**src/rtl/tanh_share_ctrl.sv**
```systemverilog
// Round-robin time-sharing controller for a single tanh_lut among NREQ requesters.
// Holds the LUT phase across the lookup and queues tagged results in a small FIFO.
module tanh_share_ctrl #(
  parameter int unsigned NREQ    = 4,
  parameter int unsigned N       = 32,
  parameter int unsigned LUT_LAT = 1,
  parameter int unsigned DEPTH   = 4,
  parameter int unsigned IW      = 2
) (
  input  logic                clk,
  input  logic                rst,
  input  logic [NREQ-1:0]     req_valid,
  input  logic [NREQ*N-1:0]   req_data,
  output logic [NREQ-1:0]     req_ready,
  output logic [N-1:0]        lut_phase,
  input  logic [N-1:0]        lut_tanh,
  output logic                rsp_valid,
  input  logic                rsp_ready,
  output logic [N-1:0]        rsp_data,
  output logic [IW-1:0]       rsp_id,
  output logic                busy
);

  localparam int unsigned WW = (LUT_LAT > 1) ? $clog2(LUT_LAT) : 1;
  localparam int unsigned AW = (DEPTH > 1) ? $clog2(DEPTH) : 1;
  localparam int unsigned CW = AW + 1;
  localparam int unsigned EW = IW + N;

  typedef enum logic [1:0] {
    IDLE = 2'd0,
    WAIT = 2'd1,
    CAPT = 2'd2
  } state_t;

  state_t          state, state_nxt;
  logic [WW-1:0]   wcnt, wcnt_nxt;
  logic [N-1:0]    phase_reg, phase_nxt;
  logic [IW-1:0]   tag, tag_nxt;
  logic [IW-1:0]   rr_ptr, rr_nxt;
  logic [IW-1:0]   idx_w, win_idx;
  logic [N-1:0]    win_phase;
  logic            win_found, inflight, space_ok, grant;
  logic            push, pop;
  logic [CW-1:0]   count, count_nxt;
  logic [AW-1:0]   wr_ptr, rd_ptr, rd_ptr_nxt;
  logic [EW-1:0]   head_nxt;
  logic [EW-1:0]   mem [DEPTH];
  logic [N-1:0]    req_phase [NREQ];

  for (genvar g = 0; g < NREQ; g++) begin : g_unpack
    assign req_phase[g] = req_data[g*N +: N];
  end

  // Round-robin search starting at rr_ptr
  always_comb begin
    win_found = 1'b0;
    win_idx   = '0;
    idx_w     = '0;
    for (int unsigned k = 0; k < NREQ; k++) begin
      idx_w = IW'((32'(rr_ptr) + k) % NREQ);
      if (!win_found && req_valid[idx_w]) begin
        win_found = 1'b1;
        win_idx   = idx_w;
      end
    end
  end

  // Credit: the in-flight lookup reserves a slot; a same-cycle pop does not free one
  assign inflight  = (state != IDLE);
  assign space_ok  = (32'(count) + 32'(inflight)) < DEPTH;
  assign grant     = win_found && space_ok && ((state == IDLE) || (state == CAPT));
  assign req_ready = grant ? (NREQ'(1) << win_idx) : '0;
  assign win_phase = req_phase[win_idx];
  assign lut_phase = phase_reg;

  always_comb begin
    state_nxt = state;
    wcnt_nxt  = wcnt;
    phase_nxt = phase_reg;
    tag_nxt   = tag;
    rr_nxt    = rr_ptr;
    push      = 1'b0;
    case (state)
      IDLE: begin
        if (grant) begin
          phase_nxt = win_phase;
          tag_nxt   = win_idx;
          wcnt_nxt  = '0;
          rr_nxt    = (win_idx == IW'(NREQ-1)) ? '0 : win_idx + 1'b1;
          state_nxt = WAIT;
        end
      end
      WAIT: begin
        wcnt_nxt = wcnt + 1'b1;
        if (wcnt == WW'(LUT_LAT-1)) state_nxt = CAPT;
      end
      CAPT: begin
        push = 1'b1;
        if (grant) begin
          phase_nxt = win_phase;
          tag_nxt   = win_idx;
          wcnt_nxt  = '0;
          rr_nxt    = (win_idx == IW'(NREQ-1)) ? '0 : win_idx + 1'b1;
          state_nxt = WAIT;
        end else begin
          state_nxt = IDLE;
        end
      end
      default: state_nxt = IDLE;
    endcase
  end

  // FIFO bookkeeping; the head register is preloaded with whatever will be at rd_ptr next
  assign pop        = rsp_valid & rsp_ready;
  assign count_nxt  = count + CW'(push) - CW'(pop);
  assign rd_ptr_nxt = rd_ptr + AW'(pop);
  assign head_nxt   = (push && (count == CW'(pop))) ? {tag, lut_tanh} : mem[rd_ptr_nxt];

  always_ff @(posedge clk) begin
    if (rst) begin
      state     <= IDLE;
      wcnt      <= '0;
      phase_reg <= '0;
      tag       <= '0;
      rr_ptr    <= '0;
      count     <= '0;
      wr_ptr    <= '0;
      rd_ptr    <= '0;
      rsp_valid <= 1'b0;
      rsp_data  <= '0;
      rsp_id    <= '0;
      busy      <= 1'b0;
    end else begin
      state     <= state_nxt;
      wcnt      <= wcnt_nxt;
      phase_reg <= phase_nxt;
      tag       <= tag_nxt;
      rr_ptr    <= rr_nxt;
      count     <= count_nxt;
      wr_ptr    <= wr_ptr + AW'(push);
      rd_ptr    <= rd_ptr_nxt;
      rsp_valid <= (count_nxt != '0);
      {rsp_id, rsp_data} <= head_nxt;
      busy      <= (state_nxt != IDLE) || (count_nxt != '0);
    end
  end

  always_ff @(posedge clk) begin
    if (!rst && push) mem[wr_ptr] <= {tag, lut_tanh};
  end

endmodule

```
**config.mk**
```make
export PLATFORM = ihp-sg13g2
export DESIGN_NAME = tanh_share_ctrl
export DESIGN_NICKNAME = d
export VERILOG_FILES = /design/src/rtl/tanh_share_ctrl.sv
export SDC_FILE = /design/constraint.sdc
export NUM_CORES = 1
export LEC_CHECK = 0
export BUFFER_PORTS_ARGS = -buffer_cell sg13g2_buf_2
export CAP_MARGIN = 20
export CORE_MARGIN = 20
export CORE_UTILIZATION = 60
export CTS_CLUSTER_SIZE = 4
export DETAILED_ROUTE_END_ITERATION = 10
export PLACE_DENSITY = 0.95
export SLEW_MARGIN = 30
export SYNTH_ARGS = -nofsm -noshare
export SYNTH_HDL_FRONTEND = slang
export SYNTH_SLANG_ARGS = --single-unit
```
**constraint.sdc**
```tcl
create_clock -name clk -period 2.49 [get_ports clk]
set_input_delay 0.249 -clock clk [delete_from_list [all_inputs] [get_ports clk]]
set_output_delay 0.249 -clock clk [all_outputs]
set_load 0.05 [all_outputs]
```
==> results of run 1 <==
[state kept, by name, indices dropped and copies added (netlist names)]
name / cells
mem: 136
lut_phase: 32
rsp_data: 32
count: 3
rd_ptr: 2
rr_ptr: 2
rsp_id: 2
state: 2
tag: 2
wr_ptr: 2
busy: 1
rsp_valid: 1
wcnt: 1
[through the flow]
| stage | area [µm²] | setup slack [ps] |
|---|---|---|
| after detailed placement | 24600 | 713 |
| after floorplan | 22900 | 823 |
| final | 27400 | 607 |
| after global routing | 27400 | 509 |
| after global placement | 24600 | 772 |
| after CTS | 27400 | 599 |
[metal layers]
metal	track usage	part of all wire	vias up
Metal5	0	0.00031	-
Metal2	0.329	0.51	4877
Metal4	0.00616	0.057	2
Metal1	-	-	4996
Metal3	0.196	0.44	449
[final cells by class]
class | count | area [µm²] | share of cell area
clock inverter | 1 | 7.26 | 0.000265
multi-input combinational | 784 | 9350 | 0.341
clock buffer | 65 | 2750 | 0.101
sequential | 218 | 10700 | 0.390
inverter | 6 | 32.7 | 0.00119
timing repair buffer | 349 | 2970 | 0.109
tie | 218 | 1580 | 0.0578
[worst register-to-register path, stage delays in order (launching register included)]
cell,delay (ps)
sg13g2_dfrbpq_1,270
sg13g2_nor2b_2,230
sg13g2_nand4_1,600
sg13g2_buf_1,330
sg13g2_mux2_1,210
[worst max path at each step]
stage / cells after the start / to / startpoint / slack (ps)
final: 7 / req_ready[0] / rr_ptr[1]$_SDFFE_PP0P_ / 610
after global routing: 7 / req_ready[0] / rr_ptr[1]$_SDFFE_PP0P_ / 510
after CTS: 7 / req_ready[0] / rr_ptr[1]$_SDFFE_PP0P_ / 600
after detailed placement: 9 / req_ready[3] / req_valid[0] / 710
after global placement: 5 / mem[3][28]$_DFFE_PP_ / rst / 770
after floorplan: 9 / req_ready[3] / req_valid[0] / 820
[synth_stat cells (all sizes together), types with 4 or more instances]
master	count	area (µm²)
nand3	6	54.4
a21oi	47	426
and3	28	356
nor2b	72	660
a21o	37	470
mux2	204	3700
buf	105	1300
nor3	43	390
a22oi	90	976
nand2b	7	63.5
or2	4	36.3
nand4	29	316
nand3b	27	343
nand2	103	748
o21ai	8	72.6
xnor2	4	58.1
inv	6	32.7
nor4	4	54.4
xor2	4	58.1
dfrbpq	218	10700
nor2	52	381
a221oi	5	72.6
and2	7	63.5
[power by group through the flow]
stage | clock (mW) | sequential (mW) | combinational, mW
final | 4.86 | 6.41 | 3.41
after global routing | 5.03 | 6.47 | 3.63
after CTS | 4.86 | 6.41 | 3.37
after detailed placement | 0 | 6.41 | 3.28
after global placement | 0 | 6.37 | 3.19
after floorplan | 0 | 7.04 | 1.83
[kinds of logic after synthesis]
logic type | after synthesis | share of synthesized area
and+or+nand+nor | 385 | 0.164
other | 1 | 0.000340
AOI/OAI and AO/OA | 187 | 0.0945
xor gates and xnor gates | 8 | 0.00544
DFF | 218 | 0.500
muxes | 204 | 0.173
buffers and inverters | 111 | 0.0623
==> results.txt, run 1 <==
Dividing the detail-routed wire length by the instance count gives 31.3 µm. The highest ir drop seen on vdd was 6.94 mV; the flip-flop and latch count after synthesis was 218. Remaining routing DRC violations: 0.

The core region is 0.0349 mm². The initial core utilization came out at 0.613. Setup repair after global routing left no endpoint under its margin. The worst hold path passes through 2 cells.

Counting every instance in the synthesized netlist gives 1114. The count of H-tree levels built during CTS came out at 3. TritonCTS built the clock tree.

The overall die width is 229 µm. The power share of the clock group is 0.331, and the part of the power in registers is 0.437. The flow ran to the end, and the final reports show no timing, DRC or antenna violations.

Final hold analysis gives a worst-case slack of 155 ps. Buffer cell driving the clock tree root: sg13g2_buf_8. The worst setup path is captured at a primary output. The number of buffers added on ports is 238, and the setup fix buffers added after clock tree synthesis is 0.

The net count of the finished layout is 1808. Clock skew on the completed layout was measured at 13.4 ps. The floorplan step defined a die boundary enclosing 0.0523 mm². 239 I/O pins were placed.

The worst hold path terminates at mem[2][3]$_DFFE_PP_. The run gives 0 as the number of antenna violations at the first check in global routing. In the layout the commonest cells are 242 x sg13g2_buf_2, 218 x sg13g2_dfrbpq_1, 218 x sg13g2_tiehi. Summing every instance area after synthesis gives 0.0214 mm². The number of max-fanout violations in the final report is 0. Critical path launch point type: a flip-flop. The via count of the first global-routing pass is 10554, and the leakage power figure is 723 nW.

After clock tree synthesis, the clock-pin slew on the worst setup and hold paths is 20 ps. The run gives 531 MHz as the fmax. After detailed routing, the wire length on Metal2 is 26.0 mm.

For this run the aggregate overflow at the end of global routing stands at 0. At the pin with the least slew margin, the transition time is 671 ps. The slowest cell on the critical path is sg13g2_a221oi_1.

For this run, the number of standard cells in the final layout without fillers is 1641. For the max-slew violation total from the final report, the log shows 0. The floorplan has 49 rows. Start of the worst register-to-register path: state[1]$_SDFF_PP0_.

The overall via count from detail_route was 10324. Averaged over all synthesized cells, the footprint is 19.2 µm². Endpoint of the most critical register-to-register path: mem[3][29]$_DFFE_PP_. The total of hold buffers inserted after clock tree synthesis is 0.

The cell-internal power is 10.9 mW, and the required time of the worst setup path is 2240 ps. Of all nets on the critical path, the largest fanout is 8. Across all register-to-register paths, the minimum setup slack is 740 ps. The launch instance of the worst min-delay path was lut_tanh[3]. The classification of the worst-slack hold path is in -> reg. After the first detailed-routing iteration, the DRC count stood at 776. The critical path contains buffers and inverters numbering 3 combined. The number of warnings printed during yosys synthesis is 1, and the number of well-tap cells placed is 0. Walking the worst path, the cells encountered are buf_1, nand2_1, a221oi_1, nor2_2, buf_1, nor2_1, buf_2. Among all flip-flop cells after synthesis, the most frequent one is sg13g2_dfrbpq_1. On the worst path, the slowest cell contributes a delay of 220 ps. The post-route total power was 14.7 mW. The sequential share of the synthesized area came out at 0.500.

By startpoint and endpoint, the worst setup path is classified as reg -> out. For the clock insertion delay at the later pin of the skew report, the log shows 330 ps. The share of the core filled with cells is 0.785. The count of maximum capacitance violations was 0. Leaving out fill and tap cells, the most frequent cell in the layout is sg13g2_buf_2. The count of filler cells inserted in the layout came out at 1179.

The number of placed instances, taps included, is 1575. The count of unique library cells instantiated by Yosys came out at 34. The fraction of layout instances using a drive strength above 1 is 0.190. Dominant delay contributor by cell family on the critical path: buffers and inverters. STA puts the critical path data arrival time at 1630 ps. The part of the cycle the worst path needs works out to 0.756. After layout, the minimum clock period comes to 1880 ps. The number of antenna diodes in the final layout is 0.

The switching share of power was 0.259; the last weighted congestion value of the routability-driven placer was 0.649. The run gives 9 as the pin count of the biggest net entering global routing. The run gives 51.3 mm as the post-detailed-routing wire length.

CTS saw 218 sinks. The final count of hold timing violations was 0; the number of resized instances in the post-cts repair step was 0. The combinational share of power is 0.232, and the number of iterations in the first detailed-routing pass is 4.

Compared with the post-synthesis result, the final layout area differs by 28.1%. After detailed routing, the Metal3 layer carries 22.3 mm of wire. The run gives 0.732 as the relative max-transition margin. Counting stages on the worst path, the most repeated cell is sg13g2_buf_1. Setup total negative slack on the finished layout was measured at 0 ps. The number of antenna-violating nets in the routed design is 0. The HPWL after detailed placement is 35.2 mm.

The total net switching power is 3.80 mW, and the deepest clock path buffer count is 3. Summed over all nets, wire length on Metal4 after detailed routing comes to 2.93 mm. In this run the vertical extent of the chip is 229 µm. The power per cell area was 536 mW/mm².

In the routed layout, each cell is associated on average with a via count of 6.29. The first global-routing pass estimated 77.6 mm of wire. The overall fraction of global-route tracks in use is 0.129, and the count of endpoints failing setup in the final report is 0. The tools report the number of buffers inserted during clock tree synthesis as 64. The number of cells on the worst reg-to-reg path is 4.
No activity file was read; power rests on OpenSTA's default activity.
==> inputs of run 2 (changes only) <==
--- a/config.mk
+++ b/config.mk
@@ -8,7 +8,7 @@
 export BUFFER_PORTS_ARGS = -buffer_cell sg13g2_buf_2
 export CAP_MARGIN = 20
 export CORE_MARGIN = 20
-export CORE_UTILIZATION = 60
+export CORE_UTILIZATION = 57
 export CTS_CLUSTER_SIZE = 4
 export DETAILED_ROUTE_END_ITERATION = 10
 export PLACE_DENSITY = 0.95
==> constraint.sdc (replaced) <==
create_clock -name clk -period 1.94 [get_ports clk]
set_input_delay 0.194 -clock clk [delete_from_list [all_inputs] [get_ports clk]]
set_output_delay 0.194 -clock clk [all_outputs]
set_load 0.05 [all_outputs]
==> results.txt, run 2 (synthesis results as in run 1) <==
The flow ran to the end, and the final reports show no timing, DRC or antenna violations. The total number of placement rows is 50 (+2.0%). The pin slew with the least headroom to its limit works out to 614 ps (-57.6 ps). Count of maximum capacitance violations: 0 (unchanged). The final net count was 1832 (+1.3%).

For the last weighted congestion value of the routability-driven placer, the log shows 0.650 (+0.17%). The core area was 0.0366 mm² (+4.9%). In this run the worst hold path is classified as in -> reg. The run gives 0 (unchanged) as the remaining routing DRC violations.

Setup repair after global routing left no endpoint under its margin. The setup TNS after final layout was 0 ps (unchanged); the number of cells on the worst hold path was 2 (unchanged). The area of combinational cells with multiple inputs was 0.00935 mm² (unchanged); the final count of hold timing violations was 0 (unchanged). Number of top-level pins: 239 (unchanged).

The number of flip-flops under the largest register name works out to 136 (unchanged). CTS placed an instance of sg13g2_buf_8 at the clock tree root. The wire length on Metal3 is 23.3 mm (+4.3%).

Largest register by flop count: mem. The most common cell after layout, fill and taps aside is sg13g2_buf_2. For the count of H-tree levels built during CTS, the log shows 3 (unchanged). The tools report the clock insertion delay at the later pin of the skew report as 320 ps (about the same). The post-detailed-placement half-perimeter wirelength is 36.5 mm (+3.9%). The number of max-fanout violations in the final report is 0 (unchanged), and the number of antenna-violating nets in the routed design is 0 (unchanged).

For the number of resized instances in the post-cts repair step, the log shows 0 (unchanged). The total die area came out at 0.0546 mm² (+4.3%). The highest layer touched by signal routing is Metal5.

The number of well-tap cells placed was 0 (unchanged); the power per cell area was 688 mW/mm² (+28%). The largest driver fanout on the critical path is 8 (unchanged), and the number of vias per cell is 6.43 (+2.3%). The tools report the sort of element at the end of the critical path as a primary output. The logs give 0.755 (+0.0230) for the relative max-transition margin and 814 nW (+13%) for the leakage power figure. Deepest clock path buffer count: 3 (unchanged).

For the via count of the first global-routing pass, the log shows 10768 (+2.0%). The clock skew came out at 7.35 ps (-6.01 ps). The pin count of the biggest net entering global routing is 9 (unchanged), and the number of DRC markers in iteration 0 is 900 (+16%). The clock period could shrink to 1770 ps.

The post-route total power came out at 19.0 mW (+29%). The count of filler cells inserted in the layout was 1339 (+14%); the overall die width was 234 µm (+2.1%). The combined flip-flop and latch cell area is 0.0107 mm² (unchanged), and the number of buffers added on ports is 238 (unchanged). The vertical extent of the die works out to 234 µm (+2.1%). The antenna cell count is 0 (unchanged), and the post-detailed-routing wire length is 53.8 mm (+4.8%). The tools report the total of hold buffers inserted after clock tree synthesis as 0 (unchanged). The clock transition at the registers of the reported paths was 20 ps (about the same). The part of the cycle the worst path needs came out at 0.911.

The initial core utilization was 0.584 (-0.0287); the overall fraction of global-route tracks in use was 0.128 (-0.00105). The cell depth of the worst flop-to-flop path is 7 (+3). The tools report the data arrival at the endpoint of the critical path as 1570 ps (-60 ps). In the layout the commonest cells are 250 x sg13g2_buf_2, 218 x sg13g2_dfrbpq_1, 218 x sg13g2_tiehi. The instance area after placement is 0.0248 mm² (+0.80%), and the required time of the worst setup path is 1750 ps (-490 ps). The tools report the highest ir drop seen on vdd as 11.8 mV (+70%). The smallest hold slack came out at 45.0 ps (-110 ps).

For the overall via count from detail_route, the log shows 10712 (+3.8%). The design area was 0.0276 mm² (+0.75%); the number of buffers inserted during clock tree synthesis was 64 (unchanged). The run gives 0 (unchanged) as the count of endpoints failing setup in the final report.

The run gives 0.754 (-0.0311) as the share of the core filled with cells. The number of antenna violations at the first check in global routing is 0 (unchanged). The fraction of layout instances using a drive strength above 1 works out to 0.193 (+0.00266).

The residual overflow from global routing was 0 (unchanged); the routed length per instance was 32.3 µm (+3.3%). The max-slew violation total from the final report is 0 (unchanged). The number of clock sinks was 218 (unchanged).

The number of iterations in the first detailed-routing pass came out at 5 (+1). TritonCTS built the clock tree. Relative to the synthesized area, the layout overhead comes to 29.1%. The critical path launch point type was a flip-flop.

For this run, the top clock speed supported by timing is 566 MHz. The critical path class was reg -> out. The total length of routed Metal4 wires was 3.09 mm (+5.5%). For the Metal2 wire length, the log shows 27.2 mm (+4.6%). The tools report the wire length of the first global-routing pass as 80.7 mm (+4.0%).
[run 2: changes by cell type in the layout (fill, tap and decap cells not counted)]
cell,previous run,this run
sg13g2_buf_2,242,250
sg13g2_buf_1,107,122
sg13g2_buf_8,9,10
[run 2: power by group]
part	total [mW]	switching, mW	internal (mW)
clock network	6.27	1.78	4.49
logic	4.47	2.73	1.73
registers	8.24	0.476	7.77
total	19.0	4.99	14.0
[run 2: path summary, 6_finish.rpt]
path	from	end	slack, ps
worst min register to register	wcnt$_SDFFE_PP0P_	state[1]$_SDFF_PP0_	290
worst max register to register	count[1]$_SDFF_PP0_	rsp_data[23]$_SDFF_PP0_	200
worst max-delay path	rr_ptr[1]$_SDFFE_PP0P_	req_ready[3]	170
worst min-delay path	rst	tag[0]$_SDFFE_PP0P_	40
[run 2: final cells by class]
class                      count  share of cell area
multi-input combinational    784               0.339
tie                          218              0.0574
clock buffer                  65              0.0998
clock inverter                 1            0.000263
inverter                       6             0.00118
timing repair buffer         373               0.115
sequential                   218               0.387
[run 2: what timing repair did]
item / CTS / global route
hold endpoints to repair: 0 / 0
endpoints found under the setup margin: 0 / 1
setup buffers: 0 / 1
[run 2: critical path, cell delays in order, from the launching register on]
cell             delay (ps)
sg13g2_dfrbpq_1         250
sg13g2_buf_1            110
sg13g2_inv_1             60
sg13g2_a221oi_1         110
sg13g2_o21ai_1          230
sg13g2_nand2b_1         190
sg13g2_nor3_1           120
sg13g2_buf_2            180
[run 2: through the flow]
step	worst slack (ps)	cells
floorplan	383	1331
global placement	384	1598
detailed placement	293	1598
CTS	130	1664
global route	90.0	1665
finish	174	1665
[run 2: metal layers]
metal,vias to the layer above,GRT usage
Metal1,5043,-
Metal3,538,0.194
Metal5,-,0.000380
Metal2,5106,0.327
Metal4,25,0.00465
==> inputs of run 3 (changes only) <==
--- a/config.mk
+++ b/config.mk
@@ -12,6 +12,7 @@
 export CTS_CLUSTER_SIZE = 4
 export DETAILED_ROUTE_END_ITERATION = 10
 export PLACE_DENSITY = 0.95
+export REMOVE_ABC_BUFFERS = 1
 export SLEW_MARGIN = 30
 export SYNTH_ARGS = -nofsm -noshare
 export SYNTH_HDL_FRONTEND = slang
==> results.txt, run 3 (synthesis results as in run 1) <==
The flow ran to the end, and the final reports show no timing, DRC or antenna violations. The run gives 239 (unchanged) as the number of top-level pins. The number of DRC markers in iteration 0 came out at 650 (-28%).

The total number of placement rows is 50 (unchanged), and the clock insertion delay at the later pin of the skew report is 320 ps (about the same). The run gives 9 (unchanged) as the pin count of the biggest net entering global routing. The overall via count from detail_route came out at 10543 (-1.6%). The core area is 0.0366 mm² (unchanged), and the clock skew is 11.1 ps (+3.74 ps).

The Metal2 wire length is 26.0 mm (-4.5%), and the max-slew violation total from the final report is 0 (unchanged). The residual overflow from global routing is 0 (unchanged). The worst hold path terminates at mem[3][6]$_DFFE_PP_.

The run gives 51.8 mm (-3.7%) as the post-detailed-routing wire length. The via count of the first global-routing pass was 10723 (-0.42%). The fraction of layout instances using a drive strength above 1 works out to 0.191 (-0.00143). The tools report the number of buffers inserted during clock tree synthesis as 64 (unchanged). The tools report the number of well-tap cells placed as 0 (unchanged). The worst setup path is captured at a primary output. The power share of the clock group was 0.330 (about the same); the count of endpoints failing setup in the final report was 0 (unchanged).

The overall fraction of global-route tracks in use came out at 0.124 (-0.00437). For the data arrival at the endpoint of the critical path, the log shows 1530 ps (-40 ps). TritonCTS built the clock tree. The number of vias per cell was 6.32 (-1.7%); the deepest clock path buffer count was 3 (unchanged). The area growth from synthesis to layout was 29.2% (about the same); the number of cells on the worst hold path was 2 (unchanged). The run gives 211 ps (+37.8 ps) as the worst path setup slack after routing. The wire length on Metal3 was 23.3 mm (about the same); the part of the cycle the worst path needs was 0.891 (-0.0195). The design area was 0.0276 mm² (about the same). By startpoint and endpoint, the worst setup path is classified as reg -> out. The logs give 0 (unchanged) for the count of maximum capacitance violations and 1667 (+0.12%) for the post-route non-filler standard cell count.

The total die area came out at 0.0546 mm² (unchanged). The final count of hold timing violations is 0 (unchanged). For the remaining routing DRC violations, the log shows 0 (unchanged). The tools report the highest ir drop seen on vdd as 9.72 mV (-18%).

The root buffer cell chosen for the clock tree is sg13g2_buf_8. The share of the core filled with cells came out at 0.755 (about the same). The worst hold path belongs to the class in -> reg. The tools report the worst slack at placement as 288 ps (-4.30 ps). Setup repair after global routing left no endpoint under its margin.

The cell-internal power was 14.0 mW (+0.13%). The clock transition at the registers of the reported paths was 20 ps (about the same); the count of H-tree levels built during CTS was 3 (unchanged). The library cells used most frequently in the layout, excluding fill and tap cells, are 247 x sg13g2_buf_2, 218 x sg13g2_dfrbpq_1, 218 x sg13g2_tiehi. The switching share of power was 0.260 (-0.00318); the final net count was 1834 (+0.11%). The number of clock sinks was 218 (unchanged). The tools report the count of filler cells inserted in the layout as 1336 (-0.22%).

The run gives 0.664 (+2.2%) as the last weighted congestion value of the routability-driven placer. The total of hold buffers inserted after clock tree synthesis was 0 (unchanged); the required time of the worst setup path was 1750 ps (about the same). The run gives 0.584 (unchanged) as the initial core utilization.

The logs give 0.784 (+0.0286) for the relative max-transition margin and 4.91 mW (-1.5%) for the total net switching power. Fmax: 579 MHz (+2.2%). The number of buffers added on ports was 238 (unchanged). Flop-to-flop setup slack: 270 ps (+70 ps). The tools report the launch instance of the worst min-delay path as lut_tanh[6]. The vertical extent of the die was 234 µm (unchanged); the number of resized instances in the post-cts repair step was 0 (unchanged). The minimum clock period is 1730 ps (-37.8 ps), and the largest driver fanout on the critical path is 7 (-1).

The wire length of the first global-routing pass is 78.7 mm (-2.5%). The cell depth of the worst flop-to-flop path is 6 (-1), and the routed length per instance is 31.1 µm (-3.8%). The startpoint identified for the worst register-to-register timing path is rd_ptr[0]$_SDFF_PP0_. The number of max-fanout violations in the final report is 0 (unchanged), and the overall die width is 234 µm (unchanged). The worst setup path is launched from a flip-flop. The total length of routed Metal4 wires was 2.55 mm (-18%); the post-route total power was 18.9 mW (-0.30%). The power per cell area is 685 mW/mm² (-0.39%). Endpoint of the most critical register-to-register path: rsp_data[30]$_SDFF_PP0_. The combinational share of power is 0.235 (about the same). The pin slew with the least headroom to its limit was 542 ps (-71.6 ps).

The run gives 0.434 (about the same) as the part of the power in registers. The number of flip-flops under the largest register name is 136 (unchanged), and the number of placed instances with taps included is 1601 (+0.19%). Leaving out fill and tap cells, the most frequent cell in the layout is sg13g2_buf_2. The antenna cell count came out at 0 (unchanged). The instance area after placement came out at 0.0248 mm² (+0.14%). For the post-detailed-placement half-perimeter wirelength, the log shows 36.8 mm (+0.85%). For the leakage power figure, the log shows 814 nW (about the same).

The setup fix buffers added after clock tree synthesis is 0 (unchanged). The register with the most flip-flops in the final layout is mem. The tools report the number of antenna violations at the first check in global routing as 0 (unchanged).

The tools report the number of iterations in the first detailed-routing pass as 4 (-1). The number of antenna-violating nets in the routed design was 0 (unchanged).
run 3: cell count changes in the layout (fill, tap and decap cells not counted), sizes merged:
| cell | delta |
|---|---|
| buf | +2 |
run 3: how the worst max path moves through the flow:
stage,start,end,slack (ps),cells after the start
final,rr_ptr[0]$_SDFFE_PP0P_,req_ready[3],210,7
after global routing,count[0]$_SDFF_PP0_,req_ready[2],80,6
after CTS,count[0]$_SDFF_PP0_,req_ready[2],210,6
after detailed placement,req_valid[2],lut_phase[9]$_SDFFE_PP0P_,290,8
after global placement,req_valid[2],lut_phase[27]$_SDFFE_PP0P_,370,9
after floorplan,state[0]$_SDFF_PP0_,mem[0][0]$_DFFE_PP_,-1120,3
run 3: power by group through the flow:
stage          logic [mW]  clock network (mW)  registers, mW
2_1_floorplan        2.02                   0           9.09
3_3_place_gp         4.18                   0           8.17
3_5_place_dp         4.30                   0           8.23
4_1_cts              4.41                6.27           8.22
5_1_grt              4.75                6.45           8.30
6_report             4.45                6.25           8.22
run 3: critical path, cell delays in order, from the launching register on:
cell and delay (ps):
sg13g2_dfrbpq_1 210, sg13g2_inv_1 120, sg13g2_a221oi_1 170, sg13g2_o21ai_1 110
sg13g2_buf_1 160, sg13g2_nand2b_1 150, sg13g2_nor3_1 110, sg13g2_buf_2 190
run 3: per-layer routing:
layer,vias to the layer above,part of all wire,track usage
Metal4,4,0.049,0.00400
Metal5,-,0.000097,0
Metal3,467,0.45,0.197
Metal2,5024,0.50,0.305
Metal1,5048,-,-
run 3: area by class of cell:
cell class	instances	area, µm²	area share
Clock inverter	1	7.26	0.000263
Timing Repair Buffer	375	3200	0.116
Inverter	6	32.7	0.00118
Multi-Input combinational cell	784	9350	0.339
Tie cell	218	1580	0.0573
Clock buffer	65	2750	0.0997
Sequential cell	218	10700	0.387
run 3: per-stage QoR:
| step | hold slack (ps) | TNS [ps] |
|---|---|---|
| 2_1_floorplan | 247 | -124760 |
| 4_1_cts | 75.2 | 0 |
| 3_3_place_gp | 268 | 0 |
| 5_1_grt | 71.6 | 0 |
| 3_5_place_dp | 276 | 0 |
| 6_report | 101 | 0 |
